--- config.mk ---
export PLATFORM = asap7
export DESIGN_NAME = mem_port_arbiter
export DESIGN_NICKNAME = d
export VERILOG_FILES = /design/src/rtl/mem_port_arbiter.sv
export SDC_FILE = /design/constraint.sdc
export NUM_CORES = 1
export LEC_CHECK = 0
export BUFFER_PORTS_ARGS = -buffer_cell BUFx2_ASAP7_75t_R
export CORE_UTILIZATION = 45
export CORNER = BC
export CTS_BUF_LIST = BUFx2_ASAP7_75t_R
export CTS_CLUSTER_SIZE = 14
export DETAILED_ROUTE_END_ITERATION = 7
export GPL_TIMING_DRIVEN = 0
export PLACE_DENSITY = 0.82
export REMOVE_ABC_BUFFERS = 1
export SYNTH_ARGS = -nofsm -noshare
export SYNTH_HDL_FRONTEND = slang
export SYNTH_SLANG_ARGS = --single-unit
--- constraint.sdc ---
# times in ps, capacitances in fF
create_clock -name clk -period 880 [get_ports clk]
set_input_delay 44 -clock clk [delete_from_list [all_inputs] [get_ports clk]]
set_output_delay 44 -clock clk [all_outputs]
set_load 0.5 [all_outputs]
--- src/rtl/mem_port_arbiter.sv ---
// rtl/mem_port_arbiter.sv - two-requester arbiter onto a one-command-in-flight memory port
// Define MEM_ARB_RR_EN for round-robin tie-breaking; otherwise req0 wins every tie.
module mem_port_arbiter #(
  parameter int DATA_WIDTH = 32,
  parameter int ADDR_WIDTH = 32,
  parameter int STRB_WIDTH = DATA_WIDTH/8,
  parameter int RD_TIMEOUT = 15
) (
  input  logic                  clk,
  input  logic                  rst,
  input  logic                  req0_valid,
  output logic                  req0_ready,
  input  logic                  req0_we,
  input  logic [ADDR_WIDTH-1:0] req0_addr,
  input  logic [DATA_WIDTH-1:0] req0_wdata,
  input  logic [STRB_WIDTH-1:0] req0_wstrb,
  input  logic                  req1_valid,
  output logic                  req1_ready,
  input  logic                  req1_we,
  input  logic [ADDR_WIDTH-1:0] req1_addr,
  input  logic [DATA_WIDTH-1:0] req1_wdata,
  input  logic [STRB_WIDTH-1:0] req1_wstrb,
  output logic                  rsp0_valid,
  output logic [DATA_WIDTH-1:0] rsp0_rdata,
  output logic                  rsp0_err,
  output logic                  rsp1_valid,
  output logic [DATA_WIDTH-1:0] rsp1_rdata,
  output logic                  rsp1_err,
  output logic [DATA_WIDTH-1:0] mem_write_data,
  output logic [STRB_WIDTH-1:0] mem_write_strb,
  output logic [ADDR_WIDTH-1:0] mem_w_opt_addr,
  output logic                  mem_write_valid,
  output logic [ADDR_WIDTH-1:0] mem_r_opt_addr,
  output logic                  mem_read_req,
  input  logic [DATA_WIDTH-1:0] mem_read_data,
  input  logic                  mem_read_valid
);

  typedef enum logic [1:0] {IDLE, WRITE, READ_WAIT, RESP} state_t;
  localparam int CW = (RD_TIMEOUT > 1) ? $clog2(RD_TIMEOUT) : 1;

  state_t                r_state;
  logic [CW-1:0]         r_cnt;
  logic                  r_owner;
  logic [ADDR_WIDTH-1:0] r_addr;
  logic [DATA_WIDTH-1:0] r_wdata;
  logic [STRB_WIDTH-1:0] r_wstrb;
  logic                  r_write_valid;
  logic                  r_read_req;
  logic                  r_rsp_valid;
  logic                  r_rsp_err;
  logic [DATA_WIDTH-1:0] r_rsp_rdata;

  logic                  w_idle;
  logic                  w_take;
  logic                  w_grant1;
  logic                  w_we;
  logic [ADDR_WIDTH-1:0] w_addr;
  logic [DATA_WIDTH-1:0] w_wdata;
  logic [STRB_WIDTH-1:0] w_wstrb;
  logic                  w_rsp0;
  logic                  w_rsp1;

`ifdef MEM_ARB_RR_EN
  logic r_last_grant;
  assign w_grant1 = req1_valid & (~req0_valid | ~r_last_grant);
`else
  assign w_grant1 = req1_valid & ~req0_valid;
`endif

  // ready is gated by rst so every output reads 0 while reset is held
  assign w_idle     = (r_state == IDLE) & ~rst;
  assign w_take     = w_idle & (req0_valid | req1_valid);
  assign req0_ready = w_take & ~w_grant1;
  assign req1_ready = w_idle & w_grant1;

  assign w_we    = w_grant1 ? req1_we    : req0_we;
  assign w_addr  = w_grant1 ? req1_addr  : req0_addr;
  assign w_wdata = w_grant1 ? req1_wdata : req0_wdata;
  assign w_wstrb = w_grant1 ? req1_wstrb : req0_wstrb;

  always_ff @(posedge clk or posedge rst) begin
    if (rst) begin
      r_state       <= IDLE;
      r_cnt         <= '0;
      r_owner       <= 1'b0;
      r_addr        <= '0;
      r_wdata       <= '0;
      r_wstrb       <= '0;
      r_write_valid <= 1'b0;
      r_read_req    <= 1'b0;
      r_rsp_valid   <= 1'b0;
      r_rsp_err     <= 1'b0;
      r_rsp_rdata   <= '0;
`ifdef MEM_ARB_RR_EN
      r_last_grant  <= 1'b1;
`endif
    end else begin
      case (r_state)
        IDLE: begin
          if (w_take) begin
            r_owner <= w_grant1;
            r_addr  <= w_addr;
            r_wdata <= w_wdata;
            r_wstrb <= w_wstrb;
`ifdef MEM_ARB_RR_EN
            r_last_grant <= w_grant1;
`endif
            if (w_we) begin
              r_state       <= WRITE;
              r_write_valid <= 1'b1;
              r_rsp_valid   <= 1'b1;
              r_rsp_err     <= 1'b0;
              r_rsp_rdata   <= '0;
            end else begin
              r_state    <= READ_WAIT;
              r_read_req <= 1'b1;
              r_cnt      <= '0;
            end
          end
        end
        WRITE: begin
          r_write_valid <= 1'b0;
          r_rsp_valid   <= 1'b0;
          r_state       <= IDLE;
        end
        READ_WAIT: begin
          // first-cycle read_valid is a leftover of registered memory latency
          if ((r_cnt != '0) && mem_read_valid) begin
            r_rsp_rdata <= mem_read_data;
            r_rsp_err   <= 1'b0;
            r_rsp_valid <= 1'b1;
            r_read_req  <= 1'b0;
            r_state     <= RESP;
          end else if (r_cnt == CW'(RD_TIMEOUT - 1)) begin
            r_rsp_rdata <= '0;
            r_rsp_err   <= 1'b1;
            r_rsp_valid <= 1'b1;
            r_read_req  <= 1'b0;
            r_state     <= RESP;
          end else begin
            r_cnt <= r_cnt + 1'b1;
          end
        end
        RESP: begin
          r_rsp_valid <= 1'b0;
          r_rsp_err   <= 1'b0;
          r_rsp_rdata <= '0;
          r_state     <= IDLE;
        end
        default: r_state <= IDLE;
      endcase
    end
  end

  assign w_rsp0 = r_rsp_valid & ~r_owner;
  assign w_rsp1 = r_rsp_valid & r_owner;

  assign rsp0_valid = w_rsp0;
  assign rsp0_err   = w_rsp0 & r_rsp_err;
  assign rsp0_rdata = w_rsp0 ? r_rsp_rdata : '0;
  assign rsp1_valid = w_rsp1;
  assign rsp1_err   = w_rsp1 & r_rsp_err;
  assign rsp1_rdata = w_rsp1 ? r_rsp_rdata : '0;

  assign mem_write_valid = r_write_valid;
  assign mem_write_data  = r_wdata;
  assign mem_write_strb  = r_wstrb;
  assign mem_w_opt_addr  = r_addr;
  assign mem_read_req    = r_read_req;
  assign mem_r_opt_addr  = r_addr;

endmodule

# Word-level counts from Yosys, hierarchy flattened
# Index checks and enable logic that the tools add are counted.
[classes] reduce_logical=14 n_bitwise=14 add_sub_neg=1 n_eq_ne=10 mux=36
[ops] cell="$mux W32" count=8
[ops] cell="$pmux W32 S3" count=1
[ops] cell="$mux W4" count=5
[ops] cell="$mux W1" count=12
[ops] cell="$ne A2 B2 Y1 const B" count=5
[ops] cell="$and A1 B1 Y1" count=9
[ops] cell="$mux W2" count=4
[ops] cell="$pmux W4 S2" count=1
[ops] cell="$reduce_and A4 Y1" count=2
[ops] cell="$pmux W1 S3" count=2
[ops] cell="$pmux W2 S3" count=1
[ops] cell="$reduce_and A3 Y1" count=2
[ops] cell="$reduce_and A5 Y1" count=1
[ops] cell="$add A4 B1 Y4 const B" count=1
[ops] cell="$eq A2 B2 Y1 const B" count=2
[ops] cell="$eq A4 B4 Y1 const B" count=1
[ops] cell="$not A1 Y1" count=4
[ops] cell="$pmux W1 S2" count=2
[ops] cell="$reduce_and A2 Y1" count=2
[ops] cell="$reduce_bool A2 Y1" count=2
[ops] cell="$reduce_bool A4 Y1" count=1
[ops] cell="$ne A3 B3 Y1 const B" count=1
[ops] cell="$reduce_bool A3 Y1" count=1
[ops] cell="$eq A2 B1 Y1 const B" count=1
[ops] cell="4 further kinds" count=4
[totals] regBits=111 word_cells=86

# Longest topological paths before layout
# Gate-level depths: netlist (run 1).
[logic_depth] word_depth=6 depth_mapped=7

# Worst setup path before layout (run 1)
# Ideal clock, no wire load.
[synth_timing] path_kind="in2reg" start="input rst" end="register r_rsp_rdata[0]" setup_slack_ps=416.1 setup_ps=5.3 stages=5 arrival_ps=458.7 cell_sequence="INVx1 AOI21x1 OR4x2 BUFx6f AO22x2"
[synth_between] elab_chain_len=5
[synth_rtl] element="start: declaration" line_no="10" source="input logic rst,"
[synth_rtl] element="$not A1 Y1" line_no="72" source="assign w_idle = (r_state == IDLE) & ~rst;"
[synth_rtl] element="$and A1 B1 Y1" line_no="72"
[synth_rtl] element="$and A1 B1 Y1" line_no="73" source="assign w_take = w_idle & (req0_valid | req1_valid);"
[synth_rtl] element="$ne A2 B2 Y1 (no line)"
[synth_rtl] element="$reduce_and A4 Y1 (no line)"
[synth_rtl] element="end signal: assignment" line_no="130" source="r_rsp_rdata <= mem_read_data;"
[synth_rtl] element="end: declaration" line_no="52" source="logic [DATA_WIDTH-1:0] r_rsp_rdata;"
# Every way passes these cells.
# A chain may end at the register's enable or synchronous reset.

# Worst setup path after layout (run 1)
[layout_timing] start="register r_owner" end="output rsp1_rdata[14]"
[layout_between] elab_chain_len=2
[layout_rtl] element="start: declaration" line_no="44" source="logic r_owner;"
[layout_rtl] element="start signal: assignment" line_no="102" source="r_owner <= w_grant1;"
[layout_rtl] element="$and A1 B1 Y1" line_no="157" source="assign w_rsp1 = r_rsp_valid & r_owner;"
[layout_rtl] element="$mux W32" line_no="164" source="assign rsp1_rdata = w_rsp1 ? r_rsp_rdata : '0;"
[layout_rtl] element="end: declaration" line_no="27" source="output logic [DATA_WIDTH-1:0] rsp1_rdata,"
# Every way passes these cells.

==> flow_metrics.py, run 1 <==
metrics = {
    "place": {
        "dpl_cell_area_sq_um": 122,
        "portBuffers": 346,
        "placed_cells": 1213,
        "dp_slack_ps": 540,
        "place.gp.congestion": 0.576,
        "place_hpwl_mm": 1.87,
    },
    "die": {
        "pin_count": 347,
        "die_area_sq_um": 271,
        "rows": 53,
        "start_util_pct": 45.7,
        "die_w_microns": 16.5,
        "die-height_microns": 16.5,
        "core_sq_um": 206,
    },
    "final_layout": {
        "area_growth_pct": 33.5,
        "final_layout_size_suffix_gt1_share_pct": 51.1,
        "n_antenna_cell": 0,
        "layout.nets": 1325,
        "stdcell_count": 1261,
        "final_area_sq_um": 126,
    },
    "global_routing": {
        "grt_max_degree": 74,
        "grt.total_usage_pct": 10.9,
        "first_global_vias": 7658,
        "grt_pass1_wl_mm": 3.79,
        "grt_util_m4_pct": 7.75,
        "gr-total-overflow": 0,
        "grt_use_m2_pct": 22.3,
        "top_usage_layer": "M2",
        "globalRoutem3Util_pct": 20.2,
    },
    "setup_path": {
        "r2r_slack_ps": 621,
        "r2r_start": "r_state[0]",
        "start_kind": "register",
        "crit_path_max_fanout": 36,
        "r2r_cells": 6,
        "cp.buffers_inverters": 1,
        "r2r-end": "mem_write_data[1]",
        "cpPeakStageDelay_ps": 125,
        "slowest_stage": "DFFASRHQNx1",
        "path_delay_family": "flip-flops",
        "cp.arrival_ps": 320,
        "crit_path_end_kind": "output port",
        "worst-setup-path-type": "register to output port",
        "critPathRequiredTime_ps": 836,
        "crit_path_cell_trace": "OR2x2, NOR2x1, BUFx2",
    },
    "clock_tree": {
        "clk_latency_ps": 53,
        "path_clk_slew_ps": 40,
        "clock_path_buffers": 2,
        "cts_tree": "done",
        "htreeDepth": 3,
        "cts_sinks": 111,
        "cts_made_buffers": 9,
        "cts-root-buf": "BUFx2",
        "ctsResizeCount": 0,
    },
    "yosys": {
        "ys_seq_area_share_pct": 44.6,
        "syn_area_per_cell_sq_um": 0.129,
        "synth.ff_latch_count": 111,
        "yosys-top-cells-count": "INVx1 (114), DFFASRHQNx1 (111), AND3x1 (104), BUFx2 (81), OA21x2 (75)",
        "ys_types": 31,
        "synth_top_area_share_pct": 44.6,
        "synth.most_common_cell": "INVx1",
        "synth_async_sr_flop_share_pct": 100,
        "netlist_instances": 732,
        "synthFlopType": "DFFASRHQNx1",
        "yosys-top-cells-area": "DFFASRHQNx1 (45%), AND3x1 (9.7%), OA21x2 (8.1%)",
        "ys_warn_count": 1,
        "syn_area_sq_um": 94.3,
        "synth_top_cell_by_area": "DFFASRHQNx1",
    },
    "sta": {
        "fin_skew_ps": 7.06,
        "max_freq_mhz": 2750,
        "period_minus_slack_ps": 364,
        "final.setup.tns_ps": 0,
        "tightest_slew_ps": 218,
        "final_hold_viol_count": 0,
        "slew_headroom_pct": 32.0,
        "report.final.slew_viol_count": 0,
        "finalCritPeriodShare_pct": 41.4,
        "setup_viol": 0,
        "layout_setup_ws_ps": 516,
        "rsz0062_at_grt": "false",
    },
    "pwr": {
        "intPower_uw": 618,
        "power_switching_share_pct": 36.2,
        "p_comb_share_pct": 52.7,
        "power.switching_uw": 351,
        "leakage_uw": 0.0653,
        "p_clk_share_pct": 8.5,
        "vdd_drop_max_mv": 2.53,
        "powerDensity_nw_per_um2": 7690,
        "total_power_uw": 969,
        "seqPwrFrac_pct": 38.8,
    },
    "routing": {
        "antenna_left": 0,
        "vias": 8163,
        "drt_first_iter_violations": 217,
        "wl_mm": 2.49,
        "drc": 0,
        "drt_pre_antenna_iters": 3,
        "avgRoutedWirePerCell_microns": 1.98,
        "drt-vias-per-instance": 6.47,
    },
    "status": {
        "status": "finished clean",
    },
    "flow_run": {
        "drv_cap": 0,
    },
    "hold_path": {
        "hold_path_class": "input pin to async pin",
    },
}
cell usage in the layout (no fill, tap or decap), types with 3 or more instances in the layout:
master / count
OR2x4: 3
NOR2x1: 36
BUFx16f: 3
NAND2x1: 4
OA21x2: 75
AOI21x1: 3
TIEHIx1: 111
AND3x1: 104
BUFx2: 388
OAI21x1: 4
AND2x2: 4
AO22x2: 30
AO21x1: 69
OR2x2: 69
DFFASRHQNx1: 111
INVx2: 4
INVx1: 112
stage by stage:
step | hold slack [ps] | util, %
finish | 8.90 | 61.0
detailed placement | 48.9 | 59.3
global placement | 48.4 | 58.6
floorplan | 47.0 | -
global route | 3.55 | 61.0
CTS | 0.0244 | 60.8
power by group through the flow:
stage,Combinational [uW],Clock (uW),Sequential [uW]
2_1_floorplan,319,0,377
6_report,510,82.8,376
3_3_place_gp,503,0,382
4_1_cts,511,84.7,375
3_5_place_dp,506,0,381
5_1_grt,535,89.6,381
how the worst max path moves through the flow:
stage | slack [ps] | start | cells past startpoint | end
floorplan | 400 | rst | 4 | r_rsp_err
global route | 502 | r_owner | 3 | rsp1_rdata[13]
finish | 516 | r_owner | 3 | rsp1_rdata[14]
detailed placement | 540 | req1_valid | 4 | mem_write_data[15]
global placement | 301 | rst | 5 | r_rsp_rdata[10]
CTS | 523 | r_owner | 3 | rsp1_rdata[13]
cell type report:
| cell class | instances | area [sq um] |
|---|---|---|
| tie cells | 111 | 4.86 |
| clock inverters | 6 | 0.467 |
| repair buffers | 383 | 29.0 |
| multi-input cells | 419 | 40.6 |
| fillers | 1079 | 80.5 |
| clock buffers | 10 | 0.729 |
| inverters | 115 | 5.10 |
| flip-flops and latches | 111 | 42.1 |
| well taps | 106 | 3.09 |
worst register-to-register path, stage delays in order (launching register included):
cell and delay (ps):
DFFASRHQNx1 61, NAND2x1 29, NOR2x1 20, NAND2x1 56
BUFx10 37, OR2x2 26, OA21x2 16
cell families after synthesis:
logic type | after synthesis | share of synthesized area (%)
AND/OR/NAND/NOR | 231 | 21.9
buffers and inverters | 201 | 12.3
AO/OA/AOI/OAI | 188 | 21.1
flip-flops | 111 | 44.6
other | 1 | 0.0464
repair_timing:
| action | 4_1_cts | 5_1_grt |
|---|---|---|
| hold endpoints to repair | 27 | 5 |
| setup buffers | 0 | 0 |
| hold buffers | 27 | 5 |
state kept, by name (all words and copies together) (netlist names), 2 cells and up:
name / cells
mem_write_strb: 4
r_state: 2
mem_write_data: 32
mem_r_opt_addr: 32
r_cnt: 4
r_rsp_rdata: 32
metal layers:
layer,vias to the layer above,part of all wire (%),routed length [microns]
M1,3068,-,-
M7,-,0,0
M6,0,0,0
M5,0,5.6,140
M2,4197,30,758
M4,152,20,488
M3,746,44,1110
Note: power is estimated with default switching activity, not from simulation.
==> run 2: changes to the inputs <==
PLACE_DENSITY = 0.85   (was 0.82)
clock period = 310 ps   (was 880 ps; I/O delays follow)
==> flow_metrics.py, run 2 (same netlist as run 1, synthesis figures left out) <==
metrics = {
    "pwr": {
        "p_comb_share_pct": 55.2,
        "seqPwrFrac_pct": 36.4,
        "power.switching_uw": 1050,
        "leakage_uw": 0.0728,
        "powerDensity_nw_per_um2": 21100,
        "intPower_uw": 1850,
        "vdd_drop_max_mv": 5.74,
        "power_switching_share_pct": 36.3,
        "total_power_uw": 2900,
        "p_clk_share_pct": 8.4,
    },
    "setup_path": {
        "worst-setup-path-type": "register to output port",
        "crit_path_end_kind": "output port",
        "cpPeakStageDelay_ps": 92,
        "crit_path_max_fanout": 34,
        "r2r_cells": 6,
        "cp.arrival_ps": 280,
        "slowest_stage": "DFFASRHQNx1",
        "crit_path_cell_trace": "OR2x2, NOR2x1, BUFx2",
        "critPathRequiredTime_ps": 295,
        "start_kind": "register",
    },
    "final_layout": {
        "final_area_sq_um": 137,
        "final_cell_mix": "BUFx2 (533), INVx1 (112), DFFASRHQNx1 (111), TIEHIx1 (111), AND3x1 (104)",
        "area_growth_pct": 45.6,
        "fillers": 957,
        "layout_commonest_cell": "BUFx2",
        "layout.nets": 1474,
        "n_antenna_cell": 0,
        "final_layout_size_suffix_gt1_share_pct": 56.7,
    },
    "die": {
        "core_sq_um": 206,
        "rows": 53,
        "die_w_microns": 16.5,
        "die-height_microns": 16.5,
        "die_area_sq_um": 271,
        "start_util_pct": 45.7,
        "pin_count": 347,
    },
    "global_routing": {
        "first_global_vias": 8606,
        "gr-total-overflow": 0,
        "grt.total_usage_pct": 12.6,
        "grt_max_degree": 74,
        "grt_pass1_wl_mm": 4.36,
    },
    "place": {
        "portBuffers": 346,
        "dpl_cell_area_sq_um": 123,
        "place.gp.congestion": 0.595,
        "dp_slack_ps": 5.07,
        "place_hpwl_mm": 1.90,
    },
    "clock_tree": {
        "clock_path_buffers": 2,
        "cts_sinks": 111,
        "cts-root-buf": "BUFx2",
        "path_clk_slew_ps": 42,
        "clk_latency_ps": 55,
        "cts_made_buffers": 9,
        "ctsResizeCount": 0,
        "htreeDepth": 3,
        "cts_tree": "done",
    },
    "sta": {
        "report.final.slew_viol_count": 0,
        "finalCritPeriodShare_pct": 95.5,
        "max_freq_mhz": 3380,
        "slew_headroom_pct": 31.0,
        "fin_skew_ps": 7.99,
        "tightest_slew_ps": 221,
        "period_minus_slack_ps": 296,
        "final_hold_viol_count": 0,
        "rsz0062_at_grt": "false",
        "layout_setup_ws_ps": 14.0,
        "whs_ps": 4.60,
        "setup_viol": 0,
        "final.setup.tns_ps": 0,
    },
    "routing": {
        "antenna_left": 0,
        "drt_first_iter_violations": 206,
        "wl_m4_microns": 518,
        "avgRoutedWirePerCell_microns": 2.00,
        "m3WireLength_mm": 1.33,
        "wl_mm": 2.82,
        "vias": 9044,
        "drt-vias-per-instance": 6.41,
        "wl_m2_microns": 829,
        "drc": 0,
        "drt_pre_antenna_iters": 3,
    },
    "flow_run": {
        "drv_cap": 0,
    },
    "hold_path": {
        "whs_path_depth": 5,
        "hold_path_class": "input pin to register",
    },
    "status": {
        "status": "finished clean",
    },
}
run 2: metrics by stage:
step / utilization [%] / instances
finish: 66.5 / 1410
global route: 66.5 / 1410
CTS: 66.2 / 1402
detailed placement: 59.5 / 1215
global placement: 58.6 / 1208
floorplan: - / 756
run 2: routing by layer:
metal,vias to the layer above,global-route usage (%)
M6,0,0
M3,876,25.3
M4,144,6.52
M2,4656,25.7
M7,-,0
M1,3366,-
M5,2,4.20
run 2: cell type report:
cell class	instances	area (sq um)	area share, %
repair buffers	532	40.3	29.4
clock inverters	7	0.583	0.425
well taps	106	3.09	2.25
clock buffers	9	0.656	0.478
inverters	115	5.10	3.72
multi-input cells	419	40.6	29.6
flip-flops and latches	111	42.1	30.7
tie cells	111	4.86	3.54
run 2: power by group through the flow:
stage               clock network (uW)  logic [uW]  registers, uW
detailed placement                   0        1440           1080
floorplan                            0         906           1070
global route                       262        1670           1070
global placement                     0        1430           1080
CTS                                247        1580           1050
finish                             243        1600           1050
run 2: repair_timing:
action	in CTS	in global routing
setup endpoints to repair	34	0
setup buffers	1	0
hold buffers	170	8
hold endpoints to repair	159	8
run 2: path summary, 6_finish.rpt:
check                                  startpoint                  to  slack [ps]
max in group asynchronous                     rst  mem_r_opt_addr[28]         229
worst max register to register         r_state[1]     r_rsp_rdata[22]          42
worst min register to register  mem_write_data[0]   mem_write_data[0]          51
min in group asynchronous                     rst  mem_r_opt_addr[13]           9
worst max-delay path                      r_owner       rsp1_rdata[1]          14
worst min-delay path                req1_addr[22]  mem_r_opt_addr[22]           5
run 2: worst max-delay path: cells and delay by family, from the launching register on:
kind                   cells  cell delay [ps]
buffers and inverters      1               19
DFF                        1               92
and+or+nand+nor            2               98
==> run 3: changes to the inputs <==
BUFFER_PORTS_ARGS = default   (was -buffer_cell BUFx2_ASAP7_75t_R)
DONT_BUFFER_PORTS = 1   (was default)
PLACE_DENSITY = 0.69   (was 0.85)
==> flow_metrics.py, run 3 (same netlist as run 1, synthesis figures left out) <==
metrics = {
    "hold_path": {
        "hold_start": "req1_wstrb[0]",
        "hold_end": "mem_write_strb[0]",
        "whs_path_depth": 5,
        "hold_path_class": "input pin to register",
    },
    "routing": {
        "vias": 7895,
        "drc": 0,
        "drt_pre_antenna_iters": 4,
        "drt_first_iter_violations": 157,
        "avgRoutedWirePerCell_microns": 2.15,
        "drt-vias-per-instance": 6.73,
        "antenna_left": 0,
        "wl_mm": 2.52,
    },
    "sta": {
        "tightest_slew_ps": 206,
        "whs_ps": 6.17,
        "report.final.slew_viol_count": 0,
        "fin_skew_ps": 5.83,
        "max_freq_mhz": 3460,
        "rsz0062_at_grt": "false",
        "setup_viol": 0,
        "finalCritPeriodShare_pct": 93.2,
        "period_minus_slack_ps": 289,
        "final_hold_viol_count": 0,
        "slew_headroom_pct": 35.7,
    },
    "die": {
        "die-height_microns": 16.5,
        "die_area_sq_um": 271,
        "die_w_microns": 16.5,
        "pin_count": 347,
        "start_util_pct": 45.7,
        "core_sq_um": 206,
        "rows": 53,
    },
    "setup_path": {
        "slowest_stage": "DFFASRHQNx1",
        "cpPeakStageDelay_ps": 64,
        "path_delay_family": "simple AND/OR/NAND/NOR gates",
        "cp.arrival_ps": 326,
        "start_kind": "register",
        "crit_path_end_kind": "register",
        "crit_path_cell_trace": "NAND2x1, NOR2x1, NAND2x1, BUFx12f, BUFx12f, OR2x2, OA21x2",
        "crit_path_max_fanout": 25,
        "r2r-end": "mem_r_opt_addr[10]",
        "r2r_start": "r_state[0]",
        "r2r_cells": 7,
        "worst-setup-path-type": "register to register",
        "r2r_slack_ps": 21,
        "critPathRequiredTime_ps": 347,
        "cp.buffers_inverters": 2,
    },
    "global_routing": {
        "gr-total-overflow": 0,
        "first_global_vias": 6775,
        "grt.total_usage_pct": 10.0,
        "grt_max_degree": 74,
        "grt_pass1_wl_mm": 3.46,
    },
    "flow_run": {
        "drv_cap": 0,
    },
    "final_layout": {
        "fin_util_pct": 58.1,
        "fillers": 982,
        "final_cell_mix": "BUFx2 (299), INVx1 (112), DFFASRHQNx1 (111), TIEHIx1 (111), AND3x1 (104)",
        "n_antenna_cell": 0,
        "stdcell_count": 1173,
        "final_layout_size_suffix_gt1_share_pct": 47.0,
        "layout_commonest_cell": "BUFx2",
        "area_growth_pct": 27.2,
        "layout.nets": 1238,
    },
    "place": {
        "portBuffers": 0,
        "placed_cells": 868,
        "place_hpwl_mm": 1.61,
        "place.gp.congestion": 0.569,
    },
    "pwr": {
        "vdd_drop_max_mv": 5.59,
        "total_power_uw": 2540,
        "powerDensity_nw_per_um2": 21200,
        "leakage_uw": 0.0602,
    },
    "status": {
        "status": "finished clean",
    },
    "clock_tree": {
        "cts_sinks": 111,
        "htreeDepth": 3,
        "cts-root-buf": "BUFx2",
        "clk_latency_ps": 52,
        "cts_made_buffers": 9,
        "clock_path_buffers": 2,
        "cts_tree": "done",
        "path_clk_slew_ps": 39,
    },
}
[run 3: cell types whose count changed in the layout (fill, tap and decap cells not counted), moves of 2 or more]
cell / change
BUFx2: -234
INVx4: +3
INVx5: -3
INVx2: -2
[run 3: through the flow]
step | cell area [sq um] | setup TNS (ps) | setup WS, ps
after CTS | 112 | 0 | 32.5
after detailed placement | 97.5 | 0 | 43.4
final | 120 | 0 | 21.1
after global placement | 95.6 | -19989 | -235
after global routing | 120 | 0 | 20.4
after floorplan | 92.5 | -10193 | -142
[run 3: tightest hold or removal path, stage by stage]
cell	delay (ps)
AND3x1	9
AO21x1	12
BUFx2	12
OR2x2	15
OA21x2	11
[run 3: worst max-delay path by stage]
stage	from	endpoint	slack, ps	cells after the start
3_3_place_gp	rst	r_rsp_rdata[20]	-235	4
6_report	r_state[0]	mem_r_opt_addr[10]	21	7
3_5_place_dp	r_state[0]	mem_r_opt_addr[0]	43	7
5_1_grt	r_owner	rsp1_rdata[21]	20	2
2_1_floorplan	rst	r_rsp_err	-142	4
4_1_cts	r_state[0]	mem_r_opt_addr[10]	32	7
[run 3: area by class of cell]
cell class | count | area, sq um | share of cell area, %
Tap cell | 106 | 3.09 | 2.58
Tie cell | 111 | 4.86 | 4.05
Clock buffer | 10 | 0.729 | 0.608
Timing Repair Buffer | 296 | 23.0 | 19.2
Clock inverter | 5 | 0.423 | 0.353
Multi-Input combinational cell | 419 | 40.6 | 33.8
Inverter | 115 | 5.10 | 4.26
Sequential cell | 111 | 42.1 | 35.1
[run 3: where the power goes]
group | total (uW) | internal [uW] | switching, uW
sequential | 1060 | 909 | 147
clock | 236 | 54.8 | 181
combinational | 1250 | 631 | 618
[run 3: metal layers]
metal  global-route usage (%)  routed length (microns)  vias up
M1                          -                        -     2893
M3                       18.6                     1160      793
M5                       3.49                      115        0
M2                       21.6                      769     4029
M7                          0                        0        -
M4                       5.90                      469      180
M6                          0                        0        0
[run 3: repair_timing]
| action | in CTS | in global routing |
|---|---|---|
| hold endpoints to repair | 216 | 61 |
| endpoints found under the setup margin | 18 | 0 |
| hold buffers | 178 | 111 |
| gates resized for setup | 0 | 0 |
| setup buffers | 1 | 0 |
